**src/rtl/pcc_enc_pkg.sv**
```systemverilog
// pcc_enc_pkg: shared sizes, encoder state enum and popcount width helper for the pcc vote encoder.
package pcc_enc_pkg;
  localparam int N_POS_D  = 2;
  localparam int N_NEG_D  = 6;
  localparam int FEAT_W_D = 8;
  localparam int N_TOT    = N_POS_D + N_NEG_D;
  localparam int IDX_W    = $clog2(N_TOT);
  typedef enum logic {COLLECT, HOLD} state_t;
  function automatic int cnt_w(input int n);
    return $clog2(n + 1);
  endfunction
endpackage

```
**src/rtl/pcc_popcount.sv**
```systemverilog
// pcc_popcount: combinational count of set bits in a W-bit vector.
module pcc_popcount
  import pcc_enc_pkg::*;
#(
  parameter int W = 2,
  localparam int CW = cnt_w(W)
) (
  input  logic [W-1:0]  bits,
  output logic [CW-1:0] cnt
);
  always_comb begin
    cnt = '0;
    for (int i = 0; i < W; i++) cnt = cnt + CW'(bits[i]);
  end
endmodule

```
**src/rtl/pcc_vote_encoder.sv**
```systemverilog
// pcc_vote_encoder: thresholds a frame of feature samples into pos/neg vote vectors behind a valid/ready handshake.
// Define PCC_ENC_DECISION_EN to add the registered popcount(pos) >= popcount(neg) decision output.
module pcc_vote_encoder
  import pcc_enc_pkg::*;
#(
  parameter int N_POS  = N_POS_D,
  parameter int N_NEG  = N_NEG_D,
  parameter int FEAT_W = FEAT_W_D,
  localparam int NT = N_POS + N_NEG,
  localparam int IW = $clog2(NT)
) (
  input  logic              clk,
  input  logic              rst,
  input  logic              cfg_we,
  input  logic [IW-1:0]     cfg_idx,
  input  logic [FEAT_W-1:0] cfg_thr,
  input  logic              s_valid,
  output logic              s_ready,
  input  logic [FEAT_W-1:0] s_data,
  input  logic              s_last,
  output logic              m_valid,
  input  logic              m_ready,
  output logic [N_POS-1:0]  m_pos,
  output logic [N_NEG-1:0]  m_neg,
  output logic              m_decision,
  output logic              frame_err
);
  state_t            state_q, state_d;
  logic [IW-1:0]     idx_q, idx_d;
  logic [NT-1:0]     votes_q, votes_d;
  logic              m_valid_q, m_valid_d;
  logic [N_POS-1:0]  pos_q, pos_d;
  logic [N_NEG-1:0]  neg_q, neg_d;
  logic              err_q, err_d;
  logic [FEAT_W-1:0] thr_q [NT];
  logic              acc;
  assign s_ready   = (state_q == COLLECT) && !rst;
  assign acc       = s_valid && s_ready;
  assign m_valid   = m_valid_q;
  assign m_pos     = pos_q;
  assign m_neg     = neg_q;
  assign frame_err = err_q;
  always_comb begin
    state_d   = state_q;
    idx_d     = idx_q;
    votes_d   = votes_q;
    m_valid_d = m_valid_q;
    pos_d     = pos_q;
    neg_d     = neg_q;
    err_d     = err_q;
    if (acc) begin
      votes_d[idx_q] = s_data >= thr_q[idx_q];
      idx_d = idx_q + IW'(1);
      // s_last must coincide exactly with the final index, otherwise the frame is dropped
      if (s_last != (idx_q == IW'(NT - 1))) begin
        err_d = 1'b1;
        idx_d = '0;
      end else if (s_last) begin
        pos_d     = votes_d[N_POS-1:0];
        neg_d     = votes_d[NT-1:N_POS];
        m_valid_d = 1'b1;
        idx_d     = '0;
        state_d   = HOLD;
      end
    end
    if (state_q == HOLD && m_ready) begin
      m_valid_d = 1'b0;
      state_d   = COLLECT;
    end
  end
  always_ff @(posedge clk) begin
    if (rst) begin
      state_q   <= COLLECT;
      idx_q     <= '0;
      votes_q   <= '0;
      m_valid_q <= 1'b0;
      pos_q     <= '0;
      neg_q     <= '0;
      err_q     <= 1'b0;
      for (int i = 0; i < NT; i++) thr_q[i] <= '0;
    end else begin
      state_q   <= state_d;
      idx_q     <= idx_d;
      votes_q   <= votes_d;
      m_valid_q <= m_valid_d;
      pos_q     <= pos_d;
      neg_q     <= neg_d;
      err_q     <= err_d;
      if (cfg_we && int'(cfg_idx) < NT) thr_q[cfg_idx] <= cfg_thr;
    end
  end
`ifdef PCC_ENC_DECISION_EN
  localparam int PW = cnt_w(N_POS);
  localparam int NW = cnt_w(N_NEG);
  localparam int CW = (PW > NW) ? PW : NW;
  logic [PW-1:0] pc_pos;
  logic [NW-1:0] pc_neg;
  logic          dec_q, dec_d;
  pcc_popcount #(.W(N_POS)) u_pc_pos (.bits(votes_d[N_POS-1:0]), .cnt(pc_pos));
  pcc_popcount #(.W(N_NEG)) u_pc_neg (.bits(votes_d[NT-1:N_POS]), .cnt(pc_neg));
  always_comb dec_d = (state_q == COLLECT && state_d == HOLD) ? (CW'(pc_pos) >= CW'(pc_neg)) : dec_q;
  always_ff @(posedge clk) dec_q <= rst ? 1'b0 : dec_d;
  assign m_decision = dec_q;
`else
  assign m_decision = 1'b0;
`endif
endmodule

```
**config.mk**
```make
export PLATFORM = ihp-sg13g2
export DESIGN_NAME = pcc_vote_encoder
export DESIGN_NICKNAME = d
export VERILOG_FILES = /design/src/rtl/pcc_enc_pkg.sv /design/src/rtl/pcc_popcount.sv /design/src/rtl/pcc_vote_encoder.sv
export SDC_FILE = /design/constraint.sdc
export NUM_CORES = 1
export LEC_CHECK = 0
export BUFFER_PORTS_ARGS = -buffer_cell sg13g2_buf_2
export CORE_UTILIZATION = 54
export CTS_CLUSTER_DIAMETER = 60
export DETAILED_ROUTE_END_ITERATION = 6
export GPL_ROUTABILITY_DRIVEN = 0
export HOLD_SLACK_MARGIN = 0.08
export PLACE_DENSITY = 0.88
export SYNTH_ARGS = -nofsm -noshare
export SYNTH_HDL_FRONTEND = slang
export SYNTH_SLANG_ARGS = --single-unit
```
**constraint.sdc**
```tcl
create_clock -name clk -period 1.4 [get_ports clk]
set_input_delay 0.21 -clock clk [delete_from_list [all_inputs] [get_ports clk]]
set_output_delay 0.21 -clock clk [all_outputs]
set_load 0.05 [all_outputs]
```
# Word-level counts from Yosys, hierarchy flattened
# Memories as Yosys holds them, arrays and structs flattened. A register that Yosys moved wholly into a read port is not among the register bits.
# Cells that the tools add are included.
dict set report word_totals {
  regBits 21
  ramBits 64
  in_bits 25
  out_inout_bits 12
  n_memories 1
}
dict set report op_classes {
  addsub 1
  order_cmp 3
  n_eq_ne 2
  n_mux 15
  bitwise 2
  reduce_logical 9
}
# memory words width rd rd_clocked_by_memory_dff write_ports line_no
set mem_list {}
lappend mem_list {thr_q 8 8 1 1 8 pcc_vote_encoder.sv:35} ;# logic [FEAT_W-1:0] thr_q [NT];
# op n
set ops {}
lappend ops {{3-bit 2-to-1 mux} 5}
lappend ops {{8-bit bitwise mux} 1}
lappend ops {{8-bit greater-or-equal comparator} 1}
lappend ops {{8-bit 2-to-1 mux} 1}
lappend ops {{8-bit OR reduction} 1}
lappend ops {{1-bit 2-to-1 mux} 7}
lappend ops {{1-bit logical AND} 4}
lappend ops {{3-bit by 4-bit < comparator with 1-bit output, second input constant} 1}
lappend ops {{3-bit by 1-bit adder with 3-bit output, second input constant} 1}
lappend ops {{1-bit demux with 3-bit select} 1}
lappend ops {{3-bit equality test, second input constant} 1}
lappend ops {{3-bit by 1-bit greater-or-equal comparator with 1-bit output, second input constant} 1}
lappend ops {{3-bit AND reduction} 1}
lappend ops {{1-bit NOT} 2}
lappend ops {{2-bit AND reduction} 1}
lappend ops {{2-bit OR reduction} 1}
lappend ops {{1-bit zero test} 1}
lappend ops {{1-bit != test} 1}

# Logic depth before layout (Yosys ltp)
# Gate-level depths: netlist of run 1.
dict set report logic_depth {
  ltp_word 5
  depth_mapped 9
  ltp_nobuf 7
}

# Worst setup path before layout of run 1
# No wires, ideal clock.
dict set report synth_timing {
  path_type {register to register}
  start {register, netlist name m_valid}
  end {register neg_q[0] (netlist: m_neg[0])}
  setup_time_ns 0.130
  arrival_time_ns 1.418
  required_ns 1.270
  slack_ns -0.148
  stages_incl_launch_ff 8
  path_cell_list {dfrbpq_1 -> nor2_1 -> and2_1 -> and4_1 -> and2_1 -> buf_1 -> nor2_1 -> nor3_1}
}
# item line_no
set synth_rtl {}
lappend synth_rtl {{end signal: assignment} pcc_vote_encoder.sv:87} ;# neg_q <= neg_d;
lappend synth_rtl {{end: declaration} pcc_vote_encoder.sv:33} ;# logic [N_NEG-1:0] neg_q, neg_d;

==> impl_results.md, run 1 <==
* Synth area leader: dfrbpq_1
* Post-Syn Instances at 453
* Post-route ant nets at 0
* Max-cap viol count at 0
* Die width at 160.0 um
* Synth warn at 1
* Gr ovfl total at 0
* Final setup fails at 8
* Tot Pwr at 0.005277 W
* Violated checks: fanout limit, setup timing
* Reg-to-reg slack, setup at -0.1 ns
* CTS tree: built
* Fmax at 668.6 MHz
* Synth top area share at 50.49%
* Yosys cell types at 28
* FP Rows at 32
* Fillcell total at 696
* Crit Path Max Fanout at 8
* Crit path DAT at 1.69 ns
* GR Util All Layers at 8.328%
* Layout cell share with drive strength beyond 1 at 12.07%
* TritonCTS Buffers at 17
* Initial antenna violation count at 0
* Clock Skews at 0.004366 ns
* Sequential fraction of the synthesis area at 50.49%
* Core Util, Final at 65.28%
* Largest net degree at the start of global routing at 17
* Largest cells by area after synthesis: dfrbpq_1, mux2_1, mux4_1, nand2_1, o21ai_1
* CP endpoint kind: flop
* DP HPWL at 11,710 um
* Drt pass-1 iters at 4
* Critical path destination: votes_q[3]
* RSZ-0062 raised after global routing: true
* Reg2Reg Depth at 8
* Post-route cell area at 0.009816 sq mm
* Port buffer count at 35
* Vias in the first global route at 3,679
* # IOs at 37
* Root Buffer: buf_4
* DRT Wirelength at 15,080 um
* Mean Syn Cell Area at 18.63 sq um
* Clk buf depth at 2
* DR vias/cell at 5.934
* Initial Util at 56.13%
* Status: finished, violations left
* Die footprint at 0.02561 sq mm
* Placed Cells at 575
* Clock sink count at 87
* First-pass GRT wire length at 24,400 um
* Synth Cell Area at 0.008441 sq mm
* Crit Path Category: reg -> reg
* Mean routed wirelength per cell at 24.93 um
* Layout Area Growth over Synthesis at 16.29%
* Worst Tran Pin Value at 0.3374 ns
* Startpoint Class: flop
* P_leak at 385.2 nW
* Tcrit/Tclk final at 106.8%
* Final Non-Filler Cells at 605
* Crit path cell chain: buf_4, mux2_1, mux4_1, a21oi_1, nor2_1, nor4_2, a21oi_2, o21ai_1
* Core ar. at 0.01504 sq mm
* DR iter-0 viols at 200
* Endpoints failing hold at 0
* Drt drc at 0
* CP max stage cell: mux4_1
* Slew headroom at 86.55%
* Nets at 623
* Max IR drop VDD at 0.005989 V
* Minimum clock period at 1.496 ns
* Worst-Skew Late Latency at 0.34 ns
* Routed vias at 3,590
* Clock Pin Slew Worst Setup and Hold Paths at 0.04 ns
* Well tap count at 0
* Final Max Tran Viols at 0
* Dpl cell area at 0.009304 sq mm
* Post-Place Worst Slack at -0.1736 ns
* Die height at 160.0 um
* Critical path's largest stage delay at 0.24 ns
* P per Cell Area at 537.6 mW/mm^2
* Worst hold path class: in -> reg
* ANT cells at 0
* RR Endpoint: votes_q[3]
* FF+latch count, synth at 87
* Setup slack after layout at -0.09568 ns
* Worst path required time at 1.60 ns
* Pins over their fanout limit at 1
* H-tree Lvls at 4
power breakdown:
group          switching [W]  internal (W)  total (W)
clock network       0.000638      0.000881    0.00152
registers          0.0000233       0.00343    0.00345
logic               0.000169      0.000139   0.000308
total               0.000831       0.00445    0.00528
what timing repair did:
| action | in CTS | in global routing |
|---|---|---|
| pin swaps | 7 | 3 |
| setup buffers | 0 | 1 |
| hold buffers | 2 | 1 |
| resized for setup | 4 | 0 |
| hold endpoints to repair | 3 | 1 |
| endpoints found under the setup margin | 8 | 8 |
placed cells by master, fill, tap and decap left out:
| cell | n |
|---|---|
| tiehi | 87 |
| dfrbpq_1 | 86 |
| nand2_1 | 77 |
| o21ai_1 | 57 |
| mux2_1 | 52 |
| buf_2 | 45 |
| nor2b_1 | 35 |
| buf_1 | 28 |
| nor2_1 | 22 |
| inv_1 | 18 |
| buf_8 | 17 |
| nor3_1 | 16 |
| mux4_1 | 16 |
| a21oi_1 | 7 |
| nand2b_1 | 7 |
| buf_4 | 5 |
| and4_1 | 4 |
| and2_1 | 4 |
| nand4_1 | 4 |
| nand3_1 | 4 |
| dlygate4sd3_1 | 3 |
| nor3_2 | 2 |
| a22oi_1 | 2 |
| nor2_2 | 1 |
| a21o_1 | 1 |
| nor4_2 | 1 |
| a21oi_2 | 1 |
| xnor2_1 | 1 |
| dfrbpq_2 | 1 |
| tielo | 1 |
cell usage after synthesis, drive strengths merged:
master / instances
a21o: 1
a21oi: 8
a22oi: 2
and2: 4
and4: 4
buf: 41
dfrbpq: 87
inv: 9
mux2: 52
mux4: 16
nand2: 77
nand2b: 7
nand3: 4
nand4: 4
nor2: 23
nor2b: 35
nor3: 18
nor4: 1
o21ai: 57
tiehi: 1
tielo: 1
xnor2: 1
metal layers:
| metal | vias to the layer above | GRT usage [%] | routed length [um] |
|---|---|---|---|
| Metal1 | 1842 | - | - |
| Metal2 | 1645 | 22.32 | 8274 |
| Metal3 | 99 | 12.13 | 6169 |
| Metal4 | 4 | 0.1061 | 593 |
| Metal5 | - | 0 | 43 |
stage by stage:
step / hold WS [ns] / setup TNS, ns
2_1_floorplan: 0.2668 / 0
3_3_place_gp: 0.2708 / -0.7960
3_5_place_dp: 0.2842 / -1.287
4_1_cts: 0.08281 / -0.7223
5_1_grt: 0.08284 / -1.526
6_report: 0.09265 / -0.6664
logic make-up after synthesis:
family	share of synthesized area [%]
AOI/OAI and AO/OA	7.458
xor gates and xnor gates	0.1720
buffers and inverters	5.761
DFF	50.49
muxes	18.40
other	0.1720
and+or+nand+nor	17.54
how the worst min path moves through the flow:
stage | start | endpoint | slack [ns] | depth (start not counted)
2_1_floorplan | votes_q[3] | votes_q[3] | 0.27 | 2
3_3_place_gp | frame_err | frame_err | 0.27 | 2
3_5_place_dp | votes_q[2] | votes_q[2] | 0.28 | 2
4_1_cts | cfg_thr[3] | thr_q[2][3] | 0.08 | 3
5_1_grt | cfg_thr[4] | thr_q[6][4] | 0.08 | 3
6_report | rst | frame_err | 0.09 | 2
area by class of cell:
cell class / instances / area, sq um / share of cell area (%)
Sequential cell: 87 / 4264 / 43.44
Multi-Input combinational cell: 314 / 3681 / 37.50
Timing Repair Buffer: 81 / 742.1 / 7.560
Tie cell: 88 / 638.7 / 6.506
Clock buffer: 17 / 391.9 / 3.993
Clock inverter: 9 / 48.99 / 0.4991
Inverter: 9 / 48.99 / 0.4991
registers in the layout (all words and copies together) (netlist names), named ones only:
name,count
votes_q,7
idx_q,3
m_pos,2
thr_q,64
frame_err,1
m_valid,1
m_neg,6
worst max-delay path, delay by kind of cell, from the launching register on:
kind | cells | cell delay, ns
AO/OA/AOI/OAI | 3 | 0.39
multiplexers | 2 | 0.42
buffers and inverters | 1 | 0.16
flip-flops | 1 | 0.21
AND/OR/NAND/NOR | 2 | 0.18
Note: power is estimated with default switching activity, not from simulation.
==> run 2: changes to the inputs <==
--- a/config.mk
+++ b/config.mk
@@ -12,6 +12,7 @@
 export GPL_ROUTABILITY_DRIVEN = 0
 export HOLD_SLACK_MARGIN = 0.08
 export PLACE_DENSITY = 0.88
+export SKIP_CTS_REPAIR_TIMING = 1
 export SYNTH_ARGS = -nofsm -noshare
 export SYNTH_HDL_FRONTEND = slang
 export SYNTH_SLANG_ARGS = --single-unit
==> impl_results.md, run 2 (synthesis gave the netlist of run 1 again) <==
* Most frequent cells in the layout: tiehi, dfrbpq_1, nand2_1
* Final Max Tran Viols at 0 (unchanged)
* Fmax at 665.4 MHz (-0.48%)
* Port buffer count at 35 (unchanged)
* Reg2Reg Depth at 8 (unchanged)
* Well tap count at 0 (unchanged)
* Layout Area Growth over Synthesis at 16.10%
* Mean routed wirelength per cell at 24.94 um (about the same)
* Setup slack after layout at -0.1028 ns (-0.007168 ns)
* Clk buf depth at 2 (unchanged)
* Area of the multi-input gates at 0.003681 sq mm (unchanged)
* Clock sink count at 87 (unchanged)
* Worst Tran Pin Value at 0.3415 ns (+0.004138 ns)
* Fillcell total at 698 (+0.29%)
* Clock Skews at 0.004263 ns (-0.0001026 ns)
* RR Endpoint: votes_q[3]
* DR vias/cell at 5.916 (-0.31%)
* P_sw at 0.0008310 W (about the same)
* Most common cell after layout, fill and taps aside: tiehi
* Clock Pin Slew Worst Setup and Hold Paths at 0.04 ns (about the same)
* Critical path's largest stage delay at 0.24 ns (about the same)
* DR iter-0 viols at 200 (unchanged)
* Tcrit/Tclk final at 107.3% (+0.51 points)
* Drt drc at 0 (unchanged)
* # IOs at 37 (unchanged)
* ANT cells at 0 (unchanged)
* Reg-to-reg slack, setup at -0.10 ns (about the same)
* H-tree Lvls at 4 (unchanged)
* Gr ovfl total at 0 (unchanged)
* Final setup fails at 8 (unchanged)
* Vias in the first global route at 3,676 (-0.082%)
* DRT Wirelength at 15,070 um (-0.11%)
* Max IR drop VDD at 0.005980 V (-0.14%)
* Clock power share at 28.8% (about the same)
* Routed vias at 3,573 (-0.47%)
* Root Buffer: buf_4
* Largest net degree at the start of global routing at 17 (unchanged)
* Crit path cell chain: buf_4, mux2_1, mux4_1, a21oi_1, nor2_1, nor4_2, a21oi_2, o21ai_1
* Drt pass-1 iters at 4 (unchanged)
* RSZ-0062 raised after global routing: true
* Initial antenna violation count at 0 (unchanged)
* Hold depth at 3 (+1)
* Net Sw Frac at 15.75% (about the same)
* Endpoints failing hold at 0 (unchanged)
* Die footprint at 0.02561 sq mm (unchanged)
* TritonCTS Buffers at 17 (unchanged)
* Hold Crit Start: cfg_thr[0]
* Internal Power at 0.004444 W (about the same)
* Tot Pwr at 0.005276 W (about the same)
* Initial Util at 56.13% (unchanged)
* Post-route ant nets at 0 (unchanged)
* Hold path endpoint: thr_q[2][0]
* Pins over their fanout limit at 1 (unchanged)
* Core Util, Final at 65.17% (-0.11 points)
* Max-cap viol count at 0 (unchanged)
* Max FFs per register at 64 (unchanged)
* Crit Path Max Fanout at 8 (unchanged)
* Final TNS setup at -0.6977 ns (-0.03123 ns)
* Core ar. at 0.01504 sq mm (unchanged)
* Status: finished, violations left
* Register area at 0.004264 sq mm (unchanged)
* First-pass GRT wire length at 24,360 um (-0.18%)
* Final hold slack at 0.09275 ns (+0.00009800 ns)
* FP Rows at 32 (unchanged)
* CP endpoint kind: flop
* Worst-Skew Late Latency at 0.34 ns (about the same)
* GR Util All Layers at 8.320% (about the same)
* Post-route cell area at 0.009800 sq mm (-0.17%)
* Die height at 160.0 um (unchanged)
* Slew headroom at 86.38% (-0.17 points)
* Crit Path Category: reg -> reg
* Violated checks: fanout limit, setup timing
* Crit path DAT at 1.70 ns (about the same)
* Reg power frac at 65.4% (about the same)
* DP HPWL at 11,710 um (unchanged)
* Layout cell share with drive strength beyond 1 at 12.09% (+0.020 points)
* Combinational fraction of design power at 5.8% (about the same)
* P per Cell Area at 538.4 mW/mm^2 (+0.15%)
* Worst path required time at 1.60 ns (about the same)
* Dpl cell area at 0.009304 sq mm (unchanged)
* CP max stage cell: mux4_1
* Startpoint Class: flop
* Die width at 160.0 um (unchanged)
* Biggest register: thr_q
* CTS tree: built
* Minimum clock period at 1.503 ns (+0.007167 ns)
* P_leak at 385.6 nW (+0.10%)
* Worst hold path class: in -> reg
* Nets at 622 (-0.16%)
==> run 2: worst max-delay path, delay by kind of cell, from the launching register on <==
kind                   cells  cell delay [ns]
buffers and inverters      1             0.16
flip-flops                 1             0.21
multiplexers               2             0.42
AO/OA/AOI/OAI              3             0.40
AND/OR/NAND/NOR            2             0.18
==> run 2: power by group through the flow <==
stage / sequential [W] / combinational (W) / clock [W]
after floorplan: 0.00348 / 0.000236 / 0
after global placement: 0.00348 / 0.000280 / 0
after detailed placement: 0.00348 / 0.000292 / 0
after CTS: 0.00345 / 0.000293 / 0.00154
after global routing: 0.00345 / 0.000335 / 0.00164
final: 0.00345 / 0.000306 / 0.00152
==> run 2: through the flow <==
| stage | worst slack, ns | cells |
|---|---|---|
| final | -0.1028 | 604 |
| after global routing | -0.2195 | 604 |
| after CTS | -0.1904 | 601 |
| after detailed placement | -0.1736 | 575 |
| after global placement | -0.1021 | 575 |
| after floorplan | 0.03987 | 539 |
==> run 2: layout make-up <==
cell class,count,share of cell area (%)
Inverter,9,0.4999
Multi-Input combinational cell,314,37.57
Sequential cell,87,43.51
Clock buffer,17,3.999
Tie cell,88,6.517
Clock inverter,9,0.4999
Timing Repair Buffer,80,7.406
==> run 2: how the worst max path moves through the flow <==
| stage | slack [ns] | depth (start not counted) | to |
|---|---|---|---|
| CTS | -0.19 | 7 | votes_q[3] |
| floorplan | 0.04 | 9 | votes_q[3] |
| global route | -0.22 | 9 | votes_q[3] |
| finish | -0.10 | 8 | votes_q[3] |
| detailed placement | -0.17 | 7 | votes_q[3] |
| global placement | -0.10 | 7 | votes_q[3] |
==> run 2: metal layers <==
layer / vias up / wire (um) / track usage (%)
Metal1: 1841 / - / -
Metal2: 1637 / 8246 / 22.30
Metal3: 91 / 6190 / 12.11
Metal4: 4 / 586 / 0.1061
Metal5: - / 42 / 0
==> run 3: changes to the inputs <==
--- a/config.mk
+++ b/config.mk
@@ -5,6 +5,7 @@
 export SDC_FILE = /design/constraint.sdc
 export NUM_CORES = 1
 export LEC_CHECK = 0
+export ABC_AREA = 1
 export BUFFER_PORTS_ARGS = -buffer_cell sg13g2_buf_2
 export CORE_UTILIZATION = 54
 export CTS_CLUSTER_DIAMETER = 60
==> impl_results.md, run 3 <==
* Fillcell total at 693 (-0.72%)
* DP HPWL at 12,300 um (+5.0%)
* Drt drc at 0 (unchanged)
* Slew headroom at 78.48% (-7.9 points)
* Drt pass-1 iters at 5 (+1)
* Well tap count at 0 (unchanged)
* Layout cell share with drive strength beyond 1 at 20.31% (+8.2 points)
* RR Endpoint: votes_q[7]
* Critical path destination: votes_q[7]
* DR vias/cell at 5.716 (-3.4%)
* Clk buf depth at 2 (unchanged)
* Crit Path Category: reg -> reg
* Die footprint at 0.02542 sq mm (-0.72%)
* DRT Wirelength at 16,060 um (+6.6%)
* Initial Util at 55.83% (-0.30 points)
* Synth top area share at 51.55% (+1.1 points)
* Crit Path Max Fanout at 8 (unchanged)
* Largest cells by area after synthesis: dfrbpq_1, o21ai_1, nand2_1, a21oi_2, nand3_1
* Cell with the most instances after synthesis: o21ai_1
* Clock Skews at 0.005572 ns (+0.001309 ns)
* RSZ-0062 raised after global routing: true
* Synth cell count leaders: o21ai_1, nand2_1, dfrbpq_1
* Worst hold path class: in -> reg
* Routed vias at 4,024 (+13%)
* First-pass GRT wire length at 25,200 um (+3.5%)
* Endpoints failing hold at 0 (unchanged)
* Layout Area Growth over Synthesis at 19.98%
* Gr ovfl total at 0 (unchanged)
* Post-route cell area at 0.01003 sq mm (+2.4%)
* Crit path DAT at 1.73 ns (+0.03 ns)
* Startpoint Class: flop
* FP Rows at 32 (unchanged)
* Sequential fraction of the synthesis area at 51.55% (+1.1 points)
* Max IR drop VDD at 0.007833 V (+31%)
* Setup slack after layout at -0.1206 ns (-0.01774 ns)
* H-tree Lvls at 4 (unchanged)
* Tcrit/Tclk final at 108.6% (+1.3 points)
* Mean routed wirelength per cell at 22.82 um (-8.5%)
* Die width at 159.4 um (-0.36%)
* ANT cells at 0 (unchanged)
* Post-Place Worst Slack at -0.1172 ns (+0.05638 ns)
* Die height at 159.4 um (-0.36%)
* Max FFs per register at 64 (unchanged)
* Minimum clock period at 1.521 ns (+0.01774 ns)
* Port buffer count at 35 (unchanged)
* TritonCTS Buffers at 17 (unchanged)
* Reg-to-reg slack, setup at -0.12 ns (-0.02 ns)
* Post-Syn Instances at 521 (+15%)
* Final Max Tran Viols at 0 (unchanged)
* Vias in the first global route at 3,958 (+7.7%)
* Status: finished, violations left
* Mean Syn Cell Area at 16.05 sq um (-14%)
* Core ar. at 0.01498 sq mm (-0.39%)
* # IOs at 37 (unchanged)
* Synth area leader: dfrbpq_1
* FF+latch count, synth at 88 (+1.1%)
* P per Cell Area at 532.6 mW/mm^2 (-1.1%)
* Worst-Skew Late Latency at 0.34 ns (about the same)
* Max-cap viol count at 0 (unchanged)
* Initial antenna violation count at 0 (unchanged)
* Violated checks: fanout limit, setup timing
* Most frequent cells in the layout: o21ai_1, tiehi, dfrbpq_1
* Main flop type after synthesis: dfrbpq_1
* Most common cell after layout, fill and taps aside: o21ai_1
* Nets at 723 (+16%)
* Dpl cell area at 0.009415 sq mm (+1.2%)
* Reg2Reg Depth at 16 (+8)
* Synth Cell Area at 0.008363 sq mm (-0.92%)
* Yosys cell types at 25 (-11%)
* Largest net degree at the start of global routing at 17 (unchanged)
* CTS tree: built
* DR iter-0 viols at 320 (+60%)
* Synth warn at 1 (unchanged)
* Pins over their fanout limit at 1 (unchanged)
* Root Buffer: buf_4
* GR Util All Layers at 8.640% (+0.32 points)
* Clock Pin Slew Worst Setup and Hold Paths at 0.04 ns (about the same)
* Worst path required time at 1.61 ns (about the same)
* Worst Tran Pin Value at 0.5397 ns (+0.1982 ns)
* CP endpoint kind: flop
* Fmax at 657.6 MHz (-1.2%)
* Clock sink count at 88 (+1.1%)
* P_leak at 377.4 nW (-2.1%)
* Post-route ant nets at 0 (unchanged)
* Tot Pwr at 0.005344 W (+1.3%)
* Final setup fails at 16 (+8)
* Biggest register: thr_q
run 3: cell types whose count changed in the layout (fill, tap and decap cells not counted), moves of 13 or more:
| cell | before | now |
|---|---|---|
| mux2_1 | 52 | 0 |
| nand2_2 | 0 | 26 |
| a21oi_2 | 1 | 28 |
| nor2b_1 | 35 | 3 |
| inv_1 | 18 | 54 |
| nand3_1 | 4 | 31 |
| a21oi_1 | 7 | 20 |
| nand2b_1 | 7 | 25 |
| o21ai_1 | 57 | 101 |
| mux4_1 | 16 | 0 |
run 3: kinds of logic (layout without fill, tap and decap cells):
| logic type | Yosys count | in the layout | synth area share [%] |
|---|---|---|---|
| simple gates | 214 | 214 | 21.59 |
| compound gates | 151 | 151 | 18.05 |
| flops | 88 | 88 | 51.55 |
| buf+inv | 66 | 162 | 8.635 |
| other cells | 2 | 89 | 0.1736 |
run 3: metal layers:
layer | global-route usage [%] | wire (um)
Metal4 | 0.1954 | 856
Metal3 | 12.91 | 6835
Metal5 | 0 | 6
Metal2 | 22.67 | 8365
run 3: stage by stage:
stage          hold slack [ns]  instances  setup TNS, ns  util, %
3_3_place_gp            0.2759        676        -0.4993    62.85
5_1_grt                 0.1298        704         -3.652    66.98
3_5_place_dp            0.2802        676         -1.576    62.85
4_1_cts                0.04169        701         -1.815    65.76
6_report                0.1259        704         -1.673    66.98
2_1_floorplan           0.2655        608              0        -
run 3: how the worst min path moves through the flow:
| stage | depth (start not counted) | slack (ns) | to | startpoint |
|---|---|---|---|---|
| floorplan | 2 | 0.27 | thr_q[0][1] | thr_q[0][1] |
| global placement | 2 | 0.28 | thr_q[6][5] | thr_q[6][5] |
| detailed placement | 2 | 0.28 | thr_q[2][0] | thr_q[2][0] |
| CTS | 2 | 0.04 | m_valid | rst |
| global route | 4 | 0.13 | flop | s_last |
| finish | 4 | 0.13 | idx_q[1] | s_last |
run 3: area by class of cell:
type / instances / area, sq um / area share [%]
multi-input cells: 365 / 3368 / 33.56
clock inverters: 8 / 43.55 / 0.4340
clock buffers: 17 / 391.9 / 3.906
tie cells: 89 / 645.9 / 6.438
inverters: 48 / 286.7 / 2.857
repair buffers: 89 / 985.2 / 9.819
flip-flops and latches: 88 / 4313 / 42.98
run 3: worst max-delay path: stages, from the launching register on:
cell	delay (ns)
dfrbpq_2	0.19
buf_8	0.08
inv_8	0.04
buf_16	0.08
buf_2	0.09
nand2b_2	0.03
nand3_1	0.10
a21oi_2	0.10
a21oi_2	0.05
a22oi_1	0.11
nand2_2	0.08
nand2_2	0.04
nand2_2	0.06
nand2_2	0.10
nand3_1	0.12
nand2_2	0.08
a21oi_2	0.05
run 3: report_power, final:
group	total, W	internal (W)	switching (W)
registers	0.00350	0.00347	0.0000222
clock network	0.00153	0.000879	0.000647
logic	0.000321	0.000106	0.000215
